**config.mk**
```make
export PLATFORM = asap7
export DESIGN_NAME = image_frame_sequencer_flat
export DESIGN_NICKNAME = d
export VERILOG_FILES = /design/src/rtl/image_frame_sequencer_pkg.sv /design/src/rtl/image_frame_sequencer_if.sv /design/src/rtl/image_frame_sequencer_fletcher32_accum.sv /design/src/rtl/image_frame_sequencer.sv /design/src/flat_wrapper.sv
export SDC_FILE = /design/constraint.sdc
export NUM_CORES = 1
export LEC_CHECK = 0
export ABC_AREA = 1
export BUFFER_PORTS_ARGS = -buffer_cell BUFx2_ASAP7_75t_R
export CORE_MARGIN = 1.5
export CORE_UTILIZATION = 40
export CORNER = TC
export DETAILED_ROUTE_END_ITERATION = 6
export PLACE_DENSITY = 0.6
export SYNTH_ARGS = -nofsm -noshare
export SYNTH_HDL_FRONTEND = slang
export SYNTH_SLANG_ARGS = --single-unit
```
**constraint.sdc**
```tcl
# times in ps, capacitances in fF
create_clock -name clk -period 2810 [get_ports clk]
set_input_delay 0 -clock clk [delete_from_list [all_inputs] [get_ports clk]]
set_output_delay 0 -clock clk [all_outputs]
set_load 2 [all_outputs]
```
**src/rtl/image_frame_sequencer_pkg.sv**
```systemverilog
// Shared types and helpers for the image frame sequencer: FSM state encoding,
// Fletcher modulus and the host word-order byte swaps.
package image_frame_sequencer_pkg;

    localparam int FletcherModulus = 65535;

    typedef logic [15:0] word_t;

    typedef enum logic [2:0] {
        StIdle   = 3'd0,
        StHeader = 3'd1,
        StPixels = 3'd2,
        StCksum0 = 3'd3,
        StCksum1 = 3'd4,
        StPad    = 3'd5,
        StDone   = 3'd6
    } seqState_e;

    function automatic word_t swap16(input word_t w);
        return {w[7:0], w[15:8]};
    endfunction

    // Host order of the checksum: low half first, each half byte-swapped.
    function automatic logic [31:0] swap32(input logic [31:0] c);
        return {c[7:0], c[15:8], c[23:16], c[31:24]};
    endfunction

endpackage

```
**src/rtl/image_frame_sequencer_if.sv**
```systemverilog
// Pixel input and framed output stream handshakes of the sequencer.
interface image_frame_sequencer_if;
    import image_frame_sequencer_pkg::*;

    logic  in_valid;
    logic  in_ready;
    word_t in_data;
    logic  out_valid;
    logic  out_ready;
    word_t out_data;

    modport master (
        input  in_valid, in_data, out_ready,
        output in_ready, out_valid, out_data
    );

    modport slave (
        output in_valid, in_data, out_ready,
        input  in_ready, out_valid, out_data
    );

endinterface

```
**src/rtl/image_frame_sequencer_fletcher32_accum.sv**
```systemverilog
// Fletcher-32 running accumulator over 16-bit host words; dout = {b, a}.
module fletcher32_accum
    import image_frame_sequencer_pkg::*;
(
    input  logic        clk,
    input  logic        rst_n,
    input  logic        clr,
    input  logic        en,
    input  logic [15:0] din,
    output logic [31:0] dout
);

    logic [15:0] sumA;
    logic [15:0] sumB;
    logic [15:0] sumANext;

    // Single conditional subtract, so 0xFFFF folds to 0.
    function automatic logic [15:0] modAdd(input logic [15:0] x, input logic [15:0] y);
        logic [16:0] s;
        s = {1'b0, x} + {1'b0, y};
        if (s >= 17'(FletcherModulus)) s = s - 17'(FletcherModulus);
        return s[15:0];
    endfunction

    always_comb sumANext = modAdd(sumA, din);

    always_ff @(posedge clk or negedge rst_n) begin
        if (!rst_n) begin
            sumA <= '0;
            sumB <= '0;
        end else if (clr) begin
            sumA <= '0;
            sumB <= '0;
        end else if (en) begin
            sumA <= sumANext;
            sumB <= modAdd(sumB, sumANext);
        end
    end

    assign dout = {sumB, sumA};

endmodule

```
**src/rtl/image_frame_sequencer.sv**
```systemverilog
// Frames one image: header words, (thumbnail-filtered) pixels, Fletcher-32
// checksum and zero padding, as a single valid/ready output stream.
module image_frame_sequencer
    import image_frame_sequencer_pkg::*;
#(
    parameter int HeaderWordCount = 8,
    parameter int DimWidth        = 12
) (
    input  logic                               clk,
    input  logic                               rst_n,
    input  logic                               start,
    input  logic [DimWidth-1:0]                cfg_width,
    input  logic [DimWidth-1:0]                cfg_height,
    input  logic [3:0]                         cfg_period,
    input  logic [3:0]                         cfg_keep,
    input  logic [15:0]                        cfg_pad_words,
    output logic [$clog2(HeaderWordCount)-1:0] hdr_idx,
    input  logic [15:0]                        hdr_data,
    image_frame_sequencer_if.master            io,
    output logic                               busy,
    output logic                               done
);

    localparam int HdrIdxW = $clog2(HeaderWordCount);

    localparam logic [2:0] IDLE   = StIdle;
    localparam logic [2:0] HEADER = StHeader;
    localparam logic [2:0] PIXELS = StPixels;
    localparam logic [2:0] CKSUM0 = StCksum0;
    localparam logic [2:0] CKSUM1 = StCksum1;
    localparam logic [2:0] PAD    = StPad;
    localparam logic [2:0] DONE   = StDone;

    logic [2:0]          state;
    logic [DimWidth-1:0] widthR, heightR, xCnt, yCnt;
    logic [3:0]          periodR, keepR, xPhase, yPhase;
    logic [15:0]         padR, padCnt;
    logic [HdrIdxW-1:0]  hdrIdx;
    logic [31:0]         cksum, cksumHost;
    logic [15:0]         outData;
    logic                outValid, inReady, outHs, inHs, keepPix, lastPix, lastCol;

    assign cksumHost = swap32(cksum);
    assign keepPix   = (xPhase < keepR) && (yPhase < keepR);
    assign lastCol   = (xCnt == widthR - DimWidth'(1));
    assign lastPix   = lastCol && (yCnt == heightR - DimWidth'(1));

    always_comb begin
        outValid = 1'b0;
        inReady  = 1'b0;
        outData  = '0;
        case (state)
            HEADER: begin
                outValid = 1'b1;
                outData  = hdr_data;
            end
            PIXELS: begin
                // Dropped pixels are swallowed without touching the output.
                if (keepPix) begin
                    outValid = io.in_valid;
                    inReady  = io.out_ready;
                    outData  = io.in_data;
                end else begin
                    inReady = 1'b1;
                end
            end
            CKSUM0: begin
                outValid = 1'b1;
                outData  = cksumHost[31:16];
            end
            CKSUM1: begin
                outValid = 1'b1;
                outData  = cksumHost[15:0];
            end
            PAD:     outValid = 1'b1;
            default: ;
        endcase
    end

    assign outHs = outValid && io.out_ready;
    assign inHs  = io.in_valid && inReady;

    fletcher32_accum uAccum (
        .clk  (clk),
        .rst_n(rst_n),
        .clr  (start && (state == IDLE)),
        .en   (outHs && ((state == HEADER) || (state == PIXELS))),
        .din  (swap16(outData)),
        .dout (cksum)
    );

    always_ff @(posedge clk) begin
        if ((state == IDLE) && start) begin
            widthR  <= cfg_width;
            heightR <= cfg_height;
            periodR <= cfg_period;
            keepR   <= cfg_keep;
            padR    <= cfg_pad_words;
        end
    end

    always_ff @(posedge clk or negedge rst_n) begin
        if (!rst_n) begin
            state  <= IDLE;
            hdrIdx <= '0;
            xCnt   <= '0;
            yCnt   <= '0;
            xPhase <= '0;
            yPhase <= '0;
            padCnt <= '0;
        end else begin
            case (state)
                IDLE: if (start) begin
                    hdrIdx <= '0;
                    xCnt   <= '0;
                    yCnt   <= '0;
                    xPhase <= '0;
                    yPhase <= '0;
                    state  <= HEADER;
                end
                HEADER: if (outHs) begin
                    if (hdrIdx == HdrIdxW'(HeaderWordCount - 1)) begin
                        hdrIdx <= '0;
                        state  <= PIXELS;
                    end else begin
                        hdrIdx <= hdrIdx + HdrIdxW'(1);
                    end
                end
                PIXELS: if (inHs) begin
                    if (lastPix) state <= CKSUM0;
                    if (lastCol) begin
                        xCnt   <= '0;
                        xPhase <= '0;
                        yCnt   <= yCnt + DimWidth'(1);
                        yPhase <= (yPhase == periodR - 4'd1) ? 4'd0 : yPhase + 4'd1;
                    end else begin
                        xCnt   <= xCnt + DimWidth'(1);
                        xPhase <= (xPhase == periodR - 4'd1) ? 4'd0 : xPhase + 4'd1;
                    end
                end
                CKSUM0: if (outHs) state <= CKSUM1;
                CKSUM1: if (outHs) begin
                    padCnt <= '0;
                    state  <= (padR == 16'd0) ? DONE : PAD;
                end
                PAD: if (outHs) begin
                    if (padCnt == padR - 16'd1) state <= DONE;
                    else padCnt <= padCnt + 16'd1;
                end
                DONE:    state <= IDLE;
                default: state <= IDLE;
            endcase
        end
    end

    assign io.out_valid = outValid;
    assign io.out_data  = outData;
    assign io.in_ready  = inReady;
    assign hdr_idx      = hdrIdx;
    assign busy         = (state != IDLE);
    assign done         = (state == DONE);

endmodule

```
**src/flat_wrapper.sv**
```systemverilog
// flat-port wrapper written by rule: the top's interface ports become plain ports
module image_frame_sequencer_flat import image_frame_sequencer_pkg::*;
#(
    parameter int HeaderWordCount = 8,
    parameter int DimWidth        = 12
)
  (clk, rst_n, start, cfg_width, cfg_height, cfg_period, cfg_keep, cfg_pad_words, hdr_idx, hdr_data, busy, done, io_in_valid, io_in_data, io_out_ready, io_in_ready, io_out_valid, io_out_data);
  image_frame_sequencer_if io_i ();
  input  logic clk;
  input  logic rst_n;
  input  logic start;
  input  logic [DimWidth-1:0] cfg_width;
  input  logic [DimWidth-1:0] cfg_height;
  input  logic [3:0] cfg_period;
  input  logic [3:0] cfg_keep;
  input  logic [15:0] cfg_pad_words;
  output logic [$clog2(HeaderWordCount)-1:0] hdr_idx;
  input  logic [15:0] hdr_data;
  output logic busy;
  output logic done;
  input wire logic [$bits(io_i.in_valid)-1:0] io_in_valid;
  input wire logic [$bits(io_i.in_data)-1:0] io_in_data;
  input wire logic [$bits(io_i.out_ready)-1:0] io_out_ready;
  output wire logic [$bits(io_i.in_ready)-1:0] io_in_ready;
  output wire logic [$bits(io_i.out_valid)-1:0] io_out_valid;
  output wire logic [$bits(io_i.out_data)-1:0] io_out_data;
  assign io_i.in_valid = io_in_valid;
  assign io_i.in_data = io_in_data;
  assign io_i.out_ready = io_out_ready;
  assign io_in_ready = io_i.in_ready;
  assign io_out_valid = io_i.out_valid;
  assign io_out_data = io_i.out_data;
  image_frame_sequencer #(.HeaderWordCount(HeaderWordCount), .DimWidth(DimWidth)) u_core (.clk(clk), .rst_n(rst_n), .start(start), .cfg_width(cfg_width), .cfg_height(cfg_height), .cfg_period(cfg_period), .cfg_keep(cfg_keep), .cfg_pad_words(cfg_pad_words), .hdr_idx(hdr_idx), .hdr_data(hdr_data), .io(io_i), .busy(busy), .done(done));
endmodule
```
**asap7_excerpts/config.mk**
```make
# Some lines of asap7/config.mk
# The design's config.mk overrides what is set with ?=.
export DONT_USE_CELLS          = *x1p*_ASAP7* *xp*_ASAP7*
export DONT_USE_CELLS          += SDF* ICG*
export PLACE_DENSITY ?= 0.60
export MIN_ROUTING_LAYER       ?= M2
export MIN_CLK_ROUTING_LAYER   ?= M4
export MAX_ROUTING_LAYER       ?= M7
```
**asap7_excerpts/tech.lef**
```lef
# Some lines of asap7/lef/asap7_tech_1x_201209.lef
LAYER M1
  TYPE ROUTING ;
  DIRECTION VERTICAL ;
  PITCH 0.036 ;
  WIDTH 0.018 ;
END M1
LAYER M2
  TYPE ROUTING ;
  DIRECTION HORIZONTAL ;
  WIDTH 0.018 ;
  PITCH 0.045 0.036 ;
END M2
LAYER M3
  TYPE ROUTING ;
  DIRECTION VERTICAL ;
  PITCH 0.036 ;
  WIDTH 0.018 ;
END M3
LAYER M4
  TYPE ROUTING ;
  DIRECTION HORIZONTAL ;
  PITCH 0.048 ;
  WIDTH 0.024 ;
END M4
LAYER M5
  TYPE ROUTING ;
  DIRECTION VERTICAL ;
  PITCH 0.048 ;
  WIDTH 0.024 ;
END M5
LAYER M6
  TYPE ROUTING ;
  DIRECTION HORIZONTAL ;
  PITCH 0.064 ;
  WIDTH 0.032 ;
END M6
LAYER M7
  TYPE ROUTING ;
  DIRECTION VERTICAL ;
  PITCH 0.064 ;
  WIDTH 0.032 ;
  TYPE ROUTING ;
  DIRECTION VERTICAL ;
END M7
# Some lines of asap7/lef/asap7sc7p5t_28_R_1x_220121a.lef
SITE asap7sc7p5t
  CLASS CORE ;
  SIZE 0.054 BY 0.270 ;
END asap7sc7p5t
```
**asap7_excerpts/setRC.tcl**
```tcl
# Some lines of asap7/setRC.tcl
# Resistance in kohm and capacitance in fF, per um of wire. Final timing uses extracted values instead.
set_layer_rc -layer M2 -resistance 4.62311E-02 -capacitance 1.84542E-01
set_layer_rc -layer M3 -resistance 3.63251E-02 -capacitance 1.53955E-01
set_layer_rc -layer M4 -resistance 2.03083E-02 -capacitance 1.89434E-01
set_layer_rc -layer M5 -resistance 1.93005E-02 -capacitance 1.71593E-01
set_layer_rc -layer M6 -resistance 1.18619E-02 -capacitance 1.76146E-01
set_layer_rc -layer M7 -resistance 1.25311E-02 -capacitance 1.47030E-01
set_wire_rc -signal -resistance 3.23151E-02 -capacitance 1.73323E-01
set_wire_rc -clock -resistance 5.13971E-02 -capacitance 1.44549E-01
```
**asap7_excerpts/cells.lib**
```liberty
/* An excerpt, not the whole library; the values are those that the flow read. Cells: for some kinds
   of gate, the type with the most total area after synthesis of run 1. It also covers part of the
   worst setup path after synthesis of run 1. Delay tables are given for some arcs of that path.
   Units and nominal conditions, the same in each file, are given once. Everything else is left out.
   */
/* asap7/lib/NLDM/asap7sc7p5t_INVBUF_RVT_TT_nldm_220122.lib.gz */
library (asap7sc7p5t_INVBUF_RVT_TT_nldm_211120) {
  delay_model : table_lookup;
  capacitive_load_unit (1,ff);
  leakage_power_unit : "1pW";
  time_unit : "1ps";
  voltage_unit : "1V";
  nom_temperature : 25;
  nom_voltage : 0.7;
  operating_conditions (PVT_0P7V_25C) {
    process : 1;
    temperature : 25;
    voltage : 0.7;
  }
  lu_table_template (delay_template_7x7_x1) {
    variable_1 : input_net_transition;
    variable_2 : total_output_net_capacitance;
  }
  cell (BUFx6f_ASAP7_75t_R) {
    area : 0.1458;
    pin (Y) {
      direction : output;
      function : "A";
      timing () {
        related_pin : "A";
        timing_sense : positive_unate;
        timing_type : combinational;
        cell_rise (delay_template_7x7_x1) {
          index_1 ("5, 10, 20, 40, 80, 160, 320");
          index_2 ("2.88, 5.76, 11.52, 23.04, 46.08, 92.16, 184.32");
          values ( \
            "14.6889, 17.1104, 21.3629, 29.3102, 44.8283, 75.684, 137.297", \
            "16.4199, 18.8364, 23.095, 31.0416, 46.5694, 77.4367, 139.047", \
            "19.7255, 22.1322, 26.3731, 34.3126, 49.7557, 80.5637, 142.182", \
            "24.7103, 27.1907, 31.4782, 39.4574, 54.9336, 85.8037, 147.427", \
            "31.5073, 34.1041, 38.4662, 46.4557, 61.9693, 92.7839, 154.335", \
            "40.4254, 43.3018, 47.886, 55.9021, 71.342, 102.21, 164.215", \
            "51.7087, 55.0676, 60.1395, 68.4044, 83.7605, 114.497, 176.085" \
          );
        }
      }
    }
    pin (A) {
      direction : input;
      capacitance : 1.20287;
    }
  }
}
/* asap7/lib/NLDM/asap7sc7p5t_SEQ_RVT_TT_nldm_220123.lib */
library (asap7sc7p5t_SEQ_RVT_TT_nldm_220123) {
  cell (DFFASRHQNx1_ASAP7_75t_R) {
    area : 0.37908;
    leakage_power () {
      value : 288.555;
    }
    pin (QN) {
      direction : output;
      function : "IQN";
    }
    pin (CLK) {
      direction : input;
      capacitance : 0.462899;
    }
    pin (D) {
      direction : input;
      capacitance : 0.561679;
    }
    pin (RESETN) {
      direction : input;
      capacitance : 0.73979;
    }
    pin (SETN) {
      direction : input;
      capacitance : 1.07945;
    }
    ff (IQN,IQNN) {
      clear : "!SETN";
      clocked_on : "CLK";
      next_state : "!D";
      preset : "!RESETN";
    }
  }
}
/* asap7/lib/NLDM/asap7sc7p5t_SIMPLE_RVT_TT_nldm_211120.lib.gz */
library (asap7sc7p5t_SIMPLE_RVT_TT_nldm_211120) {
  lu_table_template (delay_template_7x7_x1) {
    variable_1 : input_net_transition;
    variable_2 : total_output_net_capacitance;
  }
  cell (NAND2x1_ASAP7_75t_R) {
    area : 0.08748;
    leakage_power () {
      value : 91.2355;
    }
    pin (Y) {
      direction : output;
      function : "(!A) + (!B)";
      timing () {
        related_pin : "B";
        timing_sense : negative_unate;
        timing_type : combinational;
        cell_fall (delay_template_7x7_x1) {
          index_1 ("5, 10, 20, 40, 80, 160, 320");
          index_2 ("0.72, 1.44, 2.88, 5.76, 11.52, 23.04, 46.08");
          values ( \
            "6.5223, 8.65977, 12.8212, 21.0656, 37.5115, 70.413, 136.198", \
            "8.14373, 10.2745, 14.4145, 22.6994, 39.1016, 72.107, 137.834", \
            "10.2158, 13.1088, 17.7457, 25.9856, 42.3784, 75.3163, 141.036", \
            "12.9037, 16.8992, 23.1671, 32.7547, 49.335, 82.1571, 147.899", \
            "15.9811, 21.3879, 30.0204, 43.0511, 62.8081, 95.4389, 161.352", \
            "19.2702, 26.6206, 38.4652, 56.308, 82.4591, 122.475, 188.335", \
            "21.6028, 31.7518, 47.6553, 72.2157, 108.6, 161.703, 241.635" \
          );
        }
      }
    }
    pin (A) {
      direction : input;
      capacitance : 0.990183;
    }
    pin (B) {
      direction : input;
      capacitance : 0.990331;
    }
  }
  cell (NOR2x1_ASAP7_75t_R) {
    area : 0.08748;
    leakage_power () {
      value : 82.0628;
    }
    pin (Y) {
      direction : output;
      function : "(!A * !B)";
    }
    pin (A) {
      direction : input;
      capacitance : 1.00136;
    }
    pin (B) {
      direction : input;
      capacitance : 1.01718;
    }
  }
  cell (XOR2x2_ASAP7_75t_R) {
    area : 0.16038;
    leakage_power () {
      value : 239.295;
    }
    pin (Y) {
      direction : output;
      function : "(A * !B) + (!A * B)";
    }
    pin (A) {
      direction : input;
      capacitance : 0.920837;
    }
    pin (B) {
      direction : input;
      capacitance : 0.972031;
    }
  }
}
```
Yosys cells after proc, flatten, opt, wreduce, memory -nomap -nowiden
Cells that the tools add are included.
{"block": "totals", "out_inout_bits": 23, "elab_cells": 122, "inputBits": 85, "reg_bits": 134}
{"block": "op_classes", "n_eq_ne": 23, "order_cmp": 4, "muxes": 47, "n_reduce_logical": 20, "add_sub_neg": 14}
{"cell": "16-bit 2-to-1 mux", "n": 10}
{"cell": "16-bit one-hot mux with 4 select lines", "n": 1}
{"cell": "12-bit 2-to-1 mux", "n": 5}
{"cell": "12-bit one-hot mux with 2 select lines", "n": 2}
{"cell": "3-bit 2-to-1 mux", "n": 12}
{"cell": "16-bit by 16-bit adder with 17-bit output", "n": 2}
{"cell": "17-bit by 16-bit greater-or-equal comparator with 1-bit output (second input constant)", "n": 2}
{"cell": "16-bit one-hot mux with 2 select lines", "n": 1}
{"cell": "16-bit subtractor (second input constant)", "n": 2}
{"cell": "4-bit 2-to-1 mux", "n": 7}
{"cell": "12-bit by 1-bit adder with 12-bit output (second input constant)", "n": 2}
{"cell": "12-bit equality test", "n": 2}
{"cell": "12-bit by 1-bit subtractor with 12-bit output (second input constant)", "n": 2}
{"cell": "3-bit one-hot mux with 6 select lines", "n": 1}
{"cell": "16-bit by 1-bit adder with 16-bit output (second input constant)", "n": 1}
{"cell": "16-bit equality test", "n": 1}
{"cell": "16-bit zero test", "n": 1}
{"cell": "2-bit by 1-bit != test with 1-bit output (second input constant)", "n": 8}
{"cell": "4-bit one-hot mux with 2 select lines", "n": 2}
{"cell": "16-bit by 1-bit subtractor with 16-bit output (second input constant)", "n": 1}
{"cell": "3-bit equality test (second input constant)", "n": 4}
{"cell": "9-bit AND reduction", "n": 1}
{"cell": "4-bit by 1-bit adder with 4-bit output (second input constant)", "n": 2}
{"cell": "4-bit equality test", "n": 2}
{"cell": "18 further kinds", "n": 34}

Longest topological paths before layout
Gate-level depths: netlist of run 1.
{"block": "depth", "ltp_word": 12, "mapped_depth": 39, "depth_no_buf": 38}

Modules after synthesis
From an unflattened synthesis of run 1, not the netlist that was laid out.
{"block": "hier_totals", "hier_cells": 1670, "hier_area_um2": 198.959}
{"module": "image_frame_sequencer", "area_each_um2": 112.776, "instances": 1, "cells_each": 898, "seq_area_each_um2": 34.467}
{"module": "fletcher32_accum", "area_each_um2": 86.182, "instances": 1, "cells_each": 772, "seq_area_each_um2": 12.131}

Worst setup path before layout of run 1
No wires, ideal clock.
{"block": "synth_path", "path_type": "register -> register", "start": "reg u_core.yPhase[3]", "end": "reg u_core.uAccum.sumB[1]", "stages_incl_launch_ff": 38, "setup_slack_ps": 1775.2, "n_path_buf": 3, "setup_time_ps": 27.5, "synth_period_minus_slack_ps": 1034.8, "required_ps": 2782.5, "arrival_time_ps": 1007.3, "cell_sequence": "DFFASRHQNx1 -> INVx1 -> NOR2x1 -> AOI21x1 -> NOR2x1 -> NAND3x1 -> BUFx6f -> OAI21x1 -> XOR2x2 -> NOR2x1 -> NAND2x1 -> OAI21x1 -> AOI21x1 -> OA211x2 -> OR3x1 -> AND2x2 -> FAx1 -> INVx1 -> [2 not listed] -> OAI21x1 -> BUFx3 -> NOR2x1 -> OAI21x1 -> NAND2x1 -> NOR2x1 -> NAND2x1 -> NOR2x1 -> NAND2x1 -> NAND2x1 -> XOR2x2 -> NOR2x1 -> NAND2x1 -> OAI21x1 -> BUFx6f -> NOR2x1 -> NOR2x1 -> OAI21x1"}
{"block": "synth_via", "elab_chain_len": 12, "elab_cells_between_ends": 19, "cone_classes": "add/sub: 4; order compare: 3; mux: 8; reduce/logical: 4"}
{"item": "start, declared", "line_no": "image_frame_sequencer.sv:36", "rtl": "logic [3:0] periodR, keepR, xPhase, yPhase;"}
{"item": "start signal, assigned", "line_no": "image_frame_sequencer.sv:135", "rtl": "yPhase <= (yPhase == periodR - 4'd1) ? 4'd0 : yPhase + 4'd1;"}
{"item": "4-bit less-than comparator *", "line_no": "image_frame_sequencer.sv:44", "rtl": "assign keepPix = (xPhase < keepR) && (yPhase < keepR);"}
{"item": "1-bit logical AND *", "line_no": "image_frame_sequencer.sv:44"}
{"item": "16-bit 2-to-1 mux *", "line_no": "image_frame_sequencer.sv:59", "rtl": "if (keepPix) begin"}
{"item": "16-bit one-hot mux with 4 select lines *", "line_no": "image_frame_sequencer.sv:52", "rtl": "case (state)"}
{"item": "named net io_out_data[14]", "line_no": "flat_wrapper.sv:26", "rtl": "output wire logic [$bits(io_i.out_data)-1:0] io_out_data;"}
{"item": "16-bit by 16-bit adder with 17-bit output *", "line_no": "image_frame_sequencer_fletcher32_accum.sv:20", "rtl": "s = {1'b0, x} + {1'b0, y};"}
{"item": "16-bit subtractor or 17-bit by 16-bit greater-or-equal comparator with 1-bit output (tied branches)", "line_no": "image_frame_sequencer_fletcher32_accum.sv:21", "rtl": "if (s >= 17'(FletcherModulus)) s = s - 17'(FletcherModulus);"}
{"item": "16-bit 2-to-1 mux *", "line_no": "image_frame_sequencer_fletcher32_accum.sv:21"}
{"item": "16-bit by 16-bit adder with 17-bit output *", "line_no": "image_frame_sequencer_fletcher32_accum.sv:20"}
{"item": "17-bit by 16-bit greater-or-equal comparator with 1-bit output or 16-bit subtractor (tied branches)", "line_no": "image_frame_sequencer_fletcher32_accum.sv:21"}
{"item": "16-bit 2-to-1 mux *", "line_no": "image_frame_sequencer_fletcher32_accum.sv:21"}
{"item": "16-bit 2-to-1 mux *", "line_no": "image_frame_sequencer_fletcher32_accum.sv:34", "rtl": "end else if (en) begin"}
{"item": "16-bit 2-to-1 mux *", "line_no": "image_frame_sequencer_fletcher32_accum.sv:31", "rtl": "end else if (clr) begin"}
{"item": "end signal, assigned", "line_no": "image_frame_sequencer_fletcher32_accum.sv:36", "rtl": "sumB <= modAdd(sumB, sumANext);"}
{"item": "end, declared", "line_no": "image_frame_sequencer_fletcher32_accum.sv:14", "rtl": "logic [15:0] sumB;"}
The timed path passes the listed nets; every way through them passes the cells marked *. The select of a mux whose other input is x is not followed.
A chain may end at the register's enable or synchronous reset.

Worst setup path after layout of run 1
{"block": "layout_path", "start": "reg u_core.yPhase[3]", "end": "reg u_core.uAccum.sumB[13]"}
{"block": "layout_via", "elab_chain_len": 12, "elab_cells_between_ends": 19, "cone_classes": "add/sub: 4; order compare: 3; mux: 8; reduce/logical: 4"}
{"item": "4-bit less-than comparator *", "line_no": "image_frame_sequencer.sv:44"}
{"item": "1-bit logical AND *", "line_no": "image_frame_sequencer.sv:44"}
{"item": "16-bit 2-to-1 mux", "line_no": "image_frame_sequencer.sv:59"}
{"item": "16-bit one-hot mux with 4 select lines", "line_no": "image_frame_sequencer.sv:52"}
{"item": "16-bit by 16-bit adder with 17-bit output", "line_no": "image_frame_sequencer_fletcher32_accum.sv:20"}
{"item": "16-bit subtractor or 17-bit by 16-bit greater-or-equal comparator with 1-bit output (tied branches)", "line_no": "image_frame_sequencer_fletcher32_accum.sv:21"}
{"item": "16-bit 2-to-1 mux", "line_no": "image_frame_sequencer_fletcher32_accum.sv:21"}
{"item": "16-bit by 16-bit adder with 17-bit output", "line_no": "image_frame_sequencer_fletcher32_accum.sv:20"}
{"item": "16-bit subtractor or 17-bit by 16-bit greater-or-equal comparator with 1-bit output (tied branches)", "line_no": "image_frame_sequencer_fletcher32_accum.sv:21"}
{"item": "16-bit 2-to-1 mux", "line_no": "image_frame_sequencer_fletcher32_accum.sv:21"}
{"item": "16-bit 2-to-1 mux", "line_no": "image_frame_sequencer_fletcher32_accum.sv:34"}
{"item": "16-bit 2-to-1 mux", "line_no": "image_frame_sequencer_fletcher32_accum.sv:31"}
Every way passes the cells marked *; elsewhere a longest branch is shown, timed or not. The select of a mux whose other input is x is not followed.

Cells and area after synthesis of run 1, for the excerpt's cell types
{"lib_cell": "DFFASRHQNx1", "n": 86, "total_area_um2": 32.601}
{"lib_cell": "XOR2x2", "n": 126, "total_area_um2": 20.208}
{"lib_cell": "NAND2x1", "n": 228, "total_area_um2": 19.945}
{"lib_cell": "NOR2x1", "n": 222, "total_area_um2": 19.421}
{"lib_cell": "BUFx6f", "n": 5, "total_area_um2": 0.729}
{"lib_cell": "other types (39)", "n": 947, "total_area_um2": 98.969}
{"lib_cell": "all cells", "n": 1614, "total_area_um2": 191.873}

Worst setup path after synthesis of run 1, arc by arc
No wires, ideal clock.
{"block": "synth_launch", "path_type": "register -> register", "launch_clk_at_ps": 0.0}
{"lib_cell": "DFFASRHQNx1", "arc": "CLK->QN", "edge_in_out": "rise->fall", "input_transition_ps": 0.0, "load_cap_fF": 3.94, "arc_delay_ps": 70.4}
{"lib_cell": "INVx1", "arc": "A->Y", "edge_in_out": "fall->rise", "input_transition_ps": 44.9, "load_cap_fF": 3.95, "arc_delay_ps": 34.0}
{"lib_cell": "NOR2x1", "arc": "B->Y", "edge_in_out": "rise->fall", "input_transition_ps": 43.5, "load_cap_fF": 1.75, "arc_delay_ps": 21.6}
{"lib_cell": "AOI21x1", "arc": "B->Y", "edge_in_out": "fall->rise", "input_transition_ps": 22.6, "load_cap_fF": 1.02, "arc_delay_ps": 16.8}
{"lib_cell": "NOR2x1", "arc": "B->Y", "edge_in_out": "rise->fall", "input_transition_ps": 19.3, "load_cap_fF": 2.10, "arc_delay_ps": 16.9}
{"lib_cell": "NAND3x1", "arc": "C->Y", "edge_in_out": "fall->rise", "input_transition_ps": 21.0, "load_cap_fF": 5.96, "arc_delay_ps": 41.5}
{"lib_cell": "BUFx6f", "arc": "A->Y", "edge_in_out": "rise->rise", "input_transition_ps": 65.4, "load_cap_fF": 9.59, "arc_delay_ps": 34.5}
{"lib_cell": "OAI21x1", "arc": "A2->Y", "edge_in_out": "rise->fall", "input_transition_ps": 19.8, "load_cap_fF": 5.85, "arc_delay_ps": 26.3}
{"lib_cell": "XOR2x2", "arc": "A->Y", "edge_in_out": "fall->fall", "input_transition_ps": 43.0, "load_cap_fF": 3.25, "arc_delay_ps": 42.4}
{"lib_cell": "NOR2x1", "arc": "B->Y", "edge_in_out": "fall->rise", "input_transition_ps": 18.3, "load_cap_fF": 1.95, "arc_delay_ps": 17.4}
{"lib_cell": "NAND2x1", "arc": "A->Y", "edge_in_out": "rise->fall", "input_transition_ps": 23.1, "load_cap_fF": 0.95, "arc_delay_ps": 11.9}
{"lib_cell": "OAI21x1", "arc": "A2->Y", "edge_in_out": "fall->rise", "input_transition_ps": 13.0, "load_cap_fF": 2.64, "arc_delay_ps": 20.0}
{"lib_cell": "[15 not listed]"}
{"lib_cell": "NAND2x1", "arc": "A->Y", "edge_in_out": "fall->rise", "input_transition_ps": 29.6, "load_cap_fF": 2.70, "arc_delay_ps": 27.4}
{"lib_cell": "NOR2x1", "arc": "A->Y", "edge_in_out": "rise->fall", "input_transition_ps": 33.7, "load_cap_fF": 1.52, "arc_delay_ps": 20.5}
{"lib_cell": "NAND2x1", "arc": "B->Y", "edge_in_out": "fall->rise", "input_transition_ps": 21.2, "load_cap_fF": 2.28, "arc_delay_ps": 20.6}
{"lib_cell": "NAND2x1", "arc": "B->Y", "edge_in_out": "rise->fall", "input_transition_ps": 29.0, "load_cap_fF": 0.92, "arc_delay_ps": 12.4}
{"lib_cell": "XOR2x2", "arc": "A->Y", "edge_in_out": "fall->rise", "input_transition_ps": 14.2, "load_cap_fF": 2.61, "arc_delay_ps": 38.3}
{"lib_cell": "NOR2x1", "arc": "B->Y", "edge_in_out": "rise->fall", "input_transition_ps": 18.2, "load_cap_fF": 2.51, "arc_delay_ps": 17.9}
{"lib_cell": "NAND2x1", "arc": "B->Y", "edge_in_out": "fall->rise", "input_transition_ps": 23.4, "load_cap_fF": 0.95, "arc_delay_ps": 15.2}
{"lib_cell": "OAI21x1", "arc": "A2->Y", "edge_in_out": "rise->fall", "input_transition_ps": 16.9, "load_cap_fF": 4.34, "arc_delay_ps": 21.3}
{"lib_cell": "BUFx6f", "arc": "A->Y", "edge_in_out": "fall->fall", "input_transition_ps": 39.0, "load_cap_fF": 6.86, "arc_delay_ps": 30.0}
{"lib_cell": "NOR2x1", "arc": "B->Y", "edge_in_out": "fall->rise", "input_transition_ps": 13.5, "load_cap_fF": 0.96, "arc_delay_ps": 11.7}
{"lib_cell": "NOR2x1", "arc": "A->Y", "edge_in_out": "rise->fall", "input_transition_ps": 20.4, "load_cap_fF": 0.95, "arc_delay_ps": 14.6}
{"lib_cell": "OAI21x1", "arc": "A2->Y", "edge_in_out": "fall->rise", "input_transition_ps": 14.5, "load_cap_fF": 0.56, "arc_delay_ps": 12.2}
{"block": "synth_path_end", "arrival_time_ps": 1007.3, "required_ps": 2782.5, "setup_slack_ps": 1775.2}

==> reports/qor.yml, run 1 <==
logic_synthesis:
  synth_warnings: 1
  seq_area_frac_synth: 0.243
  ys_ff_latch: 134
  yosysUniqueCellTypes: 44
  async_flop_share: 0.642
  synth_top_area_frac: 0.170
  synthFlopType: "DFFASRHQNx1"
  synth_area_um2: 192
  synth.area.top_cells: "DFFASRHQNx1, XOR2x2, NAND2x1"
  syn_area_per_cell_um2: 0.119
  syn_inst: 1614
  yosys.area.top_type: "DFFASRHQNx1"
layout:
  finish.net_count: 2102
  layout.area.seq_um2: 46.6
  stdcell_count: 2187
  drive_above_1_share: 0.305
  nFillCells: 2395
  n_antenna_cell: 0
  synthToLayoutAreaGrowth_pct: 19.5
  final_core_util: 0.485
  multi_input_area_um2: 132
sta:
  whs_ps: -0.0355
  hold_viol_final: 1
  slew_headroom: 0.268
  timing.fmax_ghz: 0.766
  clock-skew-final_ps: 16.0
  worstMarginPinSlew_ps: 234
  slew_viol_final: 0
  setup-tns-final_ps: 0
  rsz0062_at_grt: "false"
  setup_slack_ps: 1505
  final.min_clock_period_ps: 1305
  setup_violations: 0
  finalCritPeriodShare: 0.464
worst_hold_path:
  hold_path_class: "primary input to asynchronous set/reset pin"
clock_network:
  cts_made_buffers: 17
  cts.htree.levels: 4
  cts.clk_slew.worst_paths_ps: 14
  ctsResizeCount: 0
  clkLatencyLatePin_ps: 87
  cts_num_sinks: 134
  cts_setup_buffers: 0
  cts_tree: "done"
  cts_hold_buf: 216
  clock-root-buffer: "BUFx8"
  clockBufferDepth: 2
global_route:
  grt_usage: 0.0949
  first_global_vias: 13900
  overflow: 0
  grt_first_pass_wirelength_um: 7440
  grt_max_degree: 61
critical_path:
  crit_buf_inv: 4
  crit_path_end_kind: "register"
  critPathMaxStageDelay_ps: 96
  path_max_fanout: 25
  path_class: "register to register"
  cpLargestDelayFamily: "simple AND/OR/NAND/NOR gates"
  start_kind: "register"
  critPathRequiredTime_ps: 2865
  path_common_cell: "NAND2x1"
  cp_slowest_cell: "OAI21x1"
  arrival_ps: 1360
floorplan:
  num_rows: 80
  dieArea_um2: 620
  ios: 108
  dieWidth_um: 24.9
  fp.dieH_um: 24.9
  initial_core_util: 0.406
  core_um2: 472
route:
  wl_m3_um: 2360
  first_pass_iters: 3
  totalWireLength_um: 4820
  ant_nets: 0
  vias: 15100
  drt_iter0_drc: 215
  wl_m4_um: 425
  drc_errors: 0
  wl_m2_um: 1940
  routedWlPerCell_um: 2.21
  viasPerCell: 6.92
status:
  violations: "hold timing"
  status: "finished with violations"
placed_design:
  dpl.cell_count: 1933
  port_buffers: 107
  dp_hpwl_um: 3700
  place.gp.congestion: 0.592
  place_worst_setup_slack_ps: 1529
power:
  p_leak_nw: 175
  peakVddDrop_mv: 1.34
  pwr_density_cell_nw_per_um2: 3150
flow_run:
  cap_violations: 0
-- cells in the mapped netlist, types with 14 or more instances --
cell,n
NOR2x1,222
BUFx2,25
XNOR2x2,17
AND2x2,45
AOI21x1,101
XOR2x2,126
OA21x2,19
NAND2x1,228
INVx1,205
DFFASRHQNx1,86
AO21x1,90
NAND3x1,32
DFFHQNx1,48
OAI21x1,118
AND3x1,103
OR3x1,17
NAND2x2,14
-- registers in the layout, indices dropped and copies added, names as in the netlist, 12 cells and up --
name	cells
u_core.uAccum.sumA	16
u_core.widthR	12
u_core.uAccum.sumB	16
u_core.padCnt	16
u_core.heightR	12
u_core.yCnt	12
u_core.xCnt	12
u_core.padR	16
-- area by class of cell --
cell class,count,area share
clock buffers,23,0.0285
clock inverters,9,0.00598
inverters,219,0.0430
multi-input cells,1221,0.576
flip-flops and latches,134,0.203
well taps,160,0.0204
tie cells,86,0.0164
repair buffers,335,0.107
-- worst paths after layout --
kind / start / to / slack (ps) / depth (start not counted)
worst max-delay path: u_core.yPhase[3]$_DFFE_PN0P_ / u_core.uAccum.sumB[13]$_DFFE_PN0P_ / 1505 / 36
worst min-delay path: rst_n / u_core.yCnt[1]$_DFFE_PN0P_ / -0.04 / 5
worst max register to register: u_core.yPhase[3]$_DFFE_PN0P_ / u_core.uAccum.sumB[13]$_DFFE_PN0P_ / 1505 / 36
worst min register to register: u_core.hdr_idx[2]$_DFFE_PN0P_ / u_core.hdr_idx[2]$_DFFE_PN0P_ / 58 / 1
max in group asynchronous: rst_n / u_core.padCnt[12]$_DFFE_PN0P_ / 2721 / 5
min in group clk: cfg_keep[3] / u_core.keepR[3]$_DFFE_PP_ / 2 / 6
-- where the power goes --
group	internal (mW)	switching, mW
sequential	0.0814	0.0258
combinational	0.214	0.320
clock	0.0509	0.0301
total	0.346	0.376
-- logic make-up (layout without fill, tap and decap cells) --
family	count (synthesis)	after routing	synth area share
AO/OA/AOI/OAI	373	373	0.218
XOR/XNOR	145	145	0.121
adder cells (fa/ha/maj)	4	4	0.00388
buffers and inverters	258	586	0.0692
flip-flops	134	134	0.243
other	1	86	0.000228
AND/OR/NAND/NOR	699	699	0.345
-- worst min-delay path, stage by stage --
cell and delay, ps:
BUFx2 13, BUFx2 15, BUFx2 16, BUFx3 19, BUFx3 58
-- per-layer routing --
layer  global-route usage  part of all wire
M6                      0                 0
M2                  0.223              0.40
M4                 0.0271             0.088
M7                      0                 0
M5                 0.0218             0.021
M3                  0.191              0.49
-- layout by cell type (no fill, tap or decap), types with 11 or more instances in the layout --
cell         Yosys  layout
AND2x2          45      45
AND3x1         103     103
AO21x1          90      90
AOI21x1        101     101
BUFx16f          0      16
BUFx2           25     328
DFFASRHQNx1     86      86
DFFHQNx1        48      48
INVx1          205     205
INVx2           11      11
NAND2x1        228     228
NAND2x2         14      14
NAND3x1         32      32
NOR2x1         222     222
NOR3x1          13      13
OA21x2          19      19
OAI21x1        118     118
OR3x1           17      17
TIEHIx1          1      86
XNOR2x2         17      17
XOR2x2         126     126
-- per-stage QoR --
| stage | area [um^2] | power (mW) |
|---|---|---|
| global route | 229 | 0.752 |
| floorplan | 196 | 0.568 |
| finish | 229 | 0.722 |
| CTS | 229 | 0.722 |
| global placement | 205 | 0.623 |
| detailed placement | 205 | 0.624 |
Note: power is estimated with default switching activity, not from simulation.
==> run 2, diff against run 1 <==
==> constraint.sdc (replaced) <==
# times in ps, capacitances in fF
create_clock -name clk -period 1330 [get_ports clk]
set_input_delay 0 -clock clk [delete_from_list [all_inputs] [get_ports clk]]
set_output_delay 0 -clock clk [all_outputs]
set_load 2 [all_outputs]
==> run 2 against run 1 <==
- the run now ends clean
- first-iteration DRC count shrank 16%
- flip-flop and latch count stayed put
- via count is 0.52% lower
- setup slack worse by 1400 ps
- global-route usage shrank 0.13 points
- wire length down 0.54%
- critical path depth fell by 1
- sequential power grew 110%
- fmax up 2.8%
- core utilization down 0.28 points
- final area shrank 0.57%
- largest power group unchanged
==> reports/qor.yml, run 2 (synthesis gave the netlist of run 1 again) <==
global_route:
  overflow: 0  # unchanged
  first_global_vias: 13900  # -0.39%
  grt_usage: 0.0936  # -0.00132
  grt_max_degree: 69  # +13%
  grt_first_pass_wirelength_um: 7370  # -0.95%
route:
  vias: 15100  # -0.52%
  drc_errors: 0  # unchanged
  viasPerCell: 6.93  # +0.12%
  wl_m4_um: 404  # -4.9%
  topRoutingLayerUsed: "M5"
  ant_nets: 0  # unchanged
  routedWlPerCell_um: 2.21  # +0.10%
  wl_m2_um: 1940  # -0.10%
  first_pass_iters: 4  # +1
  drt_iter0_drc: 180  # -16%
  totalWireLength_um: 4800  # -0.54%
  wl_m3_um: 2380  # +1.1%
floorplan:
  dieWidth_um: 24.9  # unchanged
  initial_core_util: 0.406  # unchanged
  num_rows: 80  # unchanged
  dieArea_um2: 620  # unchanged
  ios: 108  # unchanged
  core_um2: 472  # unchanged
  fp.dieH_um: 24.9  # unchanged
clock_network:
  clockBufferDepth: 2  # unchanged
  cts_hold_buf: 205  # -5.1%
  cts_setup_buffers: 0  # unchanged
  cts.clk_slew.worst_paths_ps: 15  # about the same
  cts.htree.levels: 4  # unchanged
  cts_made_buffers: 17  # unchanged
  clock-root-buffer: "BUFx8"
  clkLatencyLatePin_ps: 87  # about the same
  cts_tree: "done"
  ctsResizeCount: 0  # unchanged
  cts_num_sinks: 134  # unchanged
layout:
  stdcell_count: 2173  # -0.64%
  drive_above_1_share: 0.300  # -0.00483
  final_cell_mix: "BUFx2, NAND2x1, NOR2x1"
  layout_commonest_cell: "BUFx2"
  n_antenna_cell: 0  # unchanged
  synthToLayoutAreaGrowth_pct: 18.8
  final_core_util: 0.483  # -0.00278
  finalInstanceArea_um2: 228  # -0.57%
  finish.net_count: 2088  # -0.67%
placed_design:
  place.gp.congestion: 0.592  # about the same
  place_worst_setup_slack_ps: 76.0  # -1453 ps
  dp_hpwl_um: 3720  # +0.42%
  place_area_um2: 205  # +0.16%
  dpl.cell_count: 1936  # +0.16%
  port_buffers: 107  # unchanged
sta:
  setup_violations: 0  # unchanged
  slew_headroom: 0.157  # -0.111
  slew_viol_final: 0  # unchanged
  hold_viol_final: 0  # -1
  finalCritPeriodShare: 0.954  # +0.490
  worstMarginPinSlew_ps: 270  # +35.5 ps
  timing.fmax_ghz: 0.788  # +2.8%
  whs_ps: 2.10  # +2.14 ps
  setup_slack_ps: 60.9  # -1444 ps
  setup-tns-final_ps: 0  # unchanged
  rsz0062_at_grt: "false"
  clock-skew-final_ps: 14.5  # -1.43 ps
  final.min_clock_period_ps: 1269  # -35.8 ps
critical_path:
  crit_path_end_kind: "register"
  start_kind: "register"
  path_max_fanout: 18  # -28%
  arrival_ps: 1326  # -34 ps
  cp_slowest_cell: "NAND3x1"
  path_class: "register to register"
  critPathRequiredTime_ps: 1387  # -1478 ps
  critPathMaxStageDelay_ps: 85  # -11 ps
power:
  p_leak_nw: 173  # -0.77%
  power_mw: 1.52  # +110%
  peakVddDrop_mv: 3.40  # +150%
  pwr_density_cell_nw_per_um2: 6670  # +110%
worst_hold_path:
  hold_path_class: "primary input to register"
flow_run:
  cap_violations: 0  # unchanged
status:
  status: "finished, final reports clean"
-- run 2: cell count changes in the layout (fill, tap and decap cells not counted) --
cell,change
BUFx8,-2
BUFx2,-17
BUFx6f,+1
INVx8,+1
BUFx4f,-2
INVx3,+1
BUFx3,+2
BUFx10,+1
INVx4,+1
INVx6,+1
BUFx24,-1
-- run 2: final cells by class --
type,count,area [um^2]
fill,2433,244
multi-input combinational,1221,132
sequential,134,46.6
timing repair buffer,321,23.6
inverter,219,9.86
clock buffer,19,5.72
tap,160,4.67
tie,86,3.76
clock inverter,13,1.79
-- run 2: power by group --
group | internal (mW) | switching [mW]
combinational | 0.454 | 0.679
sequential | 0.172 | 0.0528
clock | 0.0973 | 0.0655
-- run 2: critical path: cells and delay by family (launching register included) --
kind | cells | cell delay [ps]
xor+xnor | 2 | 74
buf+inv | 4 | 137
compound gates | 11 | 389
simple gates | 17 | 471
fa+ha+maj | 1 | 80
flops | 1 | 79
-- run 2: final timing paths --
kind / startpoint / endpoint / slack [ps] / cells past startpoint
hold reg to reg: u_core.hdr_idx[2]$_DFFE_PN0P_ / u_core.hdr_idx[2]$_DFFE_PN0P_ / 57 / 1
hold / removal: start / u_core.heightR[0]$_DFFE_PP_ / 2 / 4
setup / recovery: u_core.xPhase[3]$_DFFE_PN0P_ / u_core.uAccum.sumB[13]$_DFFE_PN0P_ / 61 / 35
min in group asynchronous: rst_n / u_core.xPhase[0]$_DFFE_PN0P_ / 7 / 6
max in group asynchronous: rst_n / u_core.uAccum.sumB[4]$_DFFE_PN0P_ / 1234 / 5
setup reg to reg: u_core.xPhase[3]$_DFFE_PN0P_ / u_core.uAccum.sumB[13]$_DFFE_PN0P_ / 61 / 35
-- run 2: metal layers --
| layer | up-vias | track usage |
|---|---|---|
| M1 | 5905 | - |
| M2 | 8440 | 0.219 |
| M3 | 644 | 0.193 |
| M4 | 64 | 0.0264 |
| M5 | 0 | 0.0165 |
| M6 | 0 | 0 |
| M7 | - | 0 |
==> run 3, diff against run 2 <==
--- a/config.mk
+++ b/config.mk
@@ -6,12 +6,14 @@
 export NUM_CORES = 1
 export LEC_CHECK = 0
 export ABC_AREA = 1
-export BUFFER_PORTS_ARGS = -buffer_cell BUFx2_ASAP7_75t_R
 export CORE_MARGIN = 1.5
 export CORE_UTILIZATION = 40
 export CORNER = TC
 export DETAILED_ROUTE_END_ITERATION = 6
-export PLACE_DENSITY = 0.6
+export DONT_BUFFER_PORTS = 1
+export PLACE_DENSITY = 0.58
 export SYNTH_ARGS = -nofsm -noshare
 export SYNTH_HDL_FRONTEND = slang
+export SYNTH_HIERARCHICAL = 1
+export SYNTH_MINIMUM_KEEP_SIZE = 0
 export SYNTH_SLANG_ARGS = --single-unit
==> constraint.sdc (replaced) <==
# times in ps, capacitances in fF
create_clock -name clk -period 1330 [get_ports clk]
set_input_delay 133 -clock clk [delete_from_list [all_inputs] [get_ports clk]]
set_output_delay 133 -clock clk [all_outputs]
set_load 2 [all_outputs]
==> run 3 against run 2 <==
- clock skew fell by 4.5 ps
- sequential share of layout area rose by 1.6 points
- die area rose by 3.2%
- cell count decreased by 12%
- combinational power is 30% lower
- global-route usage decreased by 1.0 points
==> reports/qor.yml, run 3 <==
critical_path:
  path_common_cell: "NOR2x1"
  start_kind: "register"
  critPathRequiredTime_ps: 1389  # +2 ps
  rr_worst_depth: 32  # -8.6%
  path_class: "register to register"
  cp_slowest_cell: "OAI21x1"
  crit_path_end_kind: "register"
  critPathMaxStageDelay_ps: 106  # +22 ps
  arrival_ps: 1223  # -104 ps
  path_max_fanout: 22  # +4
clock_network:
  cts.clk_slew.worst_paths_ps: 13  # -2 ps
  cts_hold_buf: 0  # -100%
  cts.htree.levels: 4  # unchanged
  cts_setup_buffers: 0  # unchanged
  cts_num_sinks: 134  # unchanged
  clkLatencyLatePin_ps: 84  # -3 ps
  clockBufferDepth: 2  # unchanged
  cts_tree: "done"
  cts_made_buffers: 17  # unchanged
  clock-root-buffer: "BUFx8"
  ctsResizeCount: 0  # unchanged
global_route:
  first_global_vias: 12600  # -9.2%
  overflow: 0  # unchanged
  grt_usage: 0.0831  # -0.0104
  grt_max_degree: 87  # +26%
  grt_first_pass_wirelength_um: 6710  # -8.9%
route:
  wl_m3_um: 2170  # -8.9%
  drt_iter0_drc: 246  # +37%
  routedWlPerCell_um: 2.30  # +4.4%
  ant_nets: 0  # unchanged
  wl_m2_um: 1710  # -12%
  totalWireLength_um: 4390  # -8.6%
  first_pass_iters: 4  # unchanged
  viasPerCell: 7.17  # +3.6%
  vias: 13700  # -9.3%
  drc_errors: 0  # unchanged
  wl_m4_um: 336  # -17%
sta:
  worstMarginPinSlew_ps: 251  # -18.6 ps
  setup_violations: 0  # unchanged
  hold_viol_final: 0  # unchanged
  clock-skew-final_ps: 10.1  # -4.47 ps
  rsz0062_at_grt: "false"
  finalCritPeriodShare: 0.875  # -0.0794
  setup-tns-final_ps: 0  # unchanged
  slew_viol_final: 0  # unchanged
  final.min_clock_period_ps: 1164  # -106 ps
  whs_ps: 34.9  # +32.8 ps
  setup_slack_ps: 166  # +106 ps
  slew_headroom: 0.215  # +0.0580
  timing.fmax_ghz: 0.859  # +9.1%
layout:
  synthToLayoutAreaGrowth_pct: 6.43
  n_antenna_cell: 0  # unchanged
  final_cell_mix: "NAND2x1, INVx1, NOR2x1"
  layout_commonest_cell: "NAND2x1"
  nFillCells: 2602  # +6.9%
  drive_above_1_share: 0.181  # -0.119
  finish.net_count: 1812  # -13%
logic_synthesis:
  synthTopCellsByCount: "NAND2x1, INVx1, NOR2x1"
  synthFlopType: "DFFASRHQNx1"
  yosys.area.top_type: "DFFASRHQNx1"
  synth_most_common_cell: "NAND2x1"
  synth.area.top_cells: "DFFASRHQNx1, NAND2x1, XOR2x2"
  async_flop_share: 0.642  # unchanged
  syn_inst: 1670  # +3.5%
  syn_area_per_cell_um2: 0.119  # +0.22%
  synth_area_um2: 199  # +3.7%
  seq_area_frac_synth: 0.234  # -0.00865
  yosysUniqueCellTypes: 45  # +2.3%
  synth_warnings: 34  # +33
  synth_top_area_frac: 0.164  # -0.00605
  ys_ff_latch: 134  # unchanged
power:
  peakVddDrop_mv: 1.34  # -61%
  p_leak_nw: 168  # -2.9%
  pwr_density_cell_nw_per_um2: 5790  # -13%
placed_design:
  dp_hpwl_um: 3540  # -4.8%
  place_worst_setup_slack_ps: 178  # +102 ps
  place.gp.congestion: 0.569  # -3.9%
  port_buffers: 0  # -100%
floorplan:
  fp.dieH_um: 25.3  # +1.6%
  dieArea_um2: 640  # +3.2%
  ios: 108  # unchanged
  num_rows: 82  # +2.5%
  core_um2: 493  # +4.3%
  dieWidth_um: 25.3  # +1.6%
  initial_core_util: 0.404  # -0.00225
status:
  status: "finished, final reports clean"
flow_run:
  cap_violations: 0  # unchanged
worst_hold_path:
  hold_path_class: "primary input to asynchronous set/reset pin"
==> run 3: through the flow <==
stage | area, um^2 | utilization | instances | power, mW
floorplan | 203 | - | 1754 | 0.980
global placement | 203 | 0.412 | 1871 | 1.04
detailed placement | 203 | 0.412 | 1871 | 1.04
CTS | 212 | 0.430 | 1903 | 1.23
global route | 212 | 0.430 | 1903 | 1.28
finish | 212 | 0.430 | 1903 | 1.23
==> run 3: cell families after synthesis <==
group | share of synthesized area
AO/OA/AOI/OAI | 0.224
XOR/XNOR | 0.130
adder cells (fa/ha/maj) | 0.00300
buffers and inverters | 0.0791
flip-flops | 0.234
other | 0.000440
AND/OR/NAND/NOR | 0.329
==> run 3: metal layers <==
layer	share of wire	track usage
M7	0	0
M6	0	0
M5	0.038	0.0266
M4	0.077	0.0316
M3	0.49	0.169
M2	0.39	0.179
==> run 3: area by class of cell <==
cell class / instances / area, um^2 / area share
repair buffers: 7 / 0.612 / 0.00289
well taps: 164 / 4.78 / 0.0226
clock inverters: 7 / 1.17 / 0.00551
flip-flops and latches: 134 / 46.6 / 0.220
clock buffers: 25 / 7.52 / 0.0355
inverters: 237 / 10.8 / 0.0508
multi-input cells: 1243 / 137 / 0.645
tie cells: 86 / 3.76 / 0.0178
==> run 3: where the power goes <==
group          leakage, nW  total (mW)  switching (mW)  internal [mW]
registers             23.6       0.247          0.0670          0.180
clock network         12.8       0.187          0.0631          0.124
logic                  132       0.792           0.458          0.334
==> run 3: final timing paths <==
| check | startpoint | endpoint | slack, ps |
|---|---|---|---|
| max | u_core/state[1]$_DFFE_PN0P_ | u_core/uAccum/sumB[4]$_DFFE_PN0P_ | 166 |
| min | rst_n | u_core/uAccum/sumA[4]$_DFFE_PN0P_ | 35 |
| max reg2reg | u_core/state[1]$_DFFE_PN0P_ | u_core/uAccum/sumB[4]$_DFFE_PN0P_ | 166 |
| min reg2reg | u_core/yCnt[6]$_DFFE_PN0P_ | u_core/yCnt[6]$_DFFE_PN0P_ | 58 |
| max in group asynchronous | rst_n | u_core/yCnt[0]$_DFFE_PN0P_ | 1244 |
| min in group clk | cfg_height[10] | u_core/heightR[10]$_DFFE_PP_ | 54 |
==> run 3: critical path, delay by kind of cell, from the launching register on <==
kind | cells | cell delay (ps)
flops | 1 | 85
fa+ha+maj | 1 | 38
buf+inv | 4 | 104
compound gates | 8 | 384
simple gates | 17 | 417
xor+xnor | 2 | 85
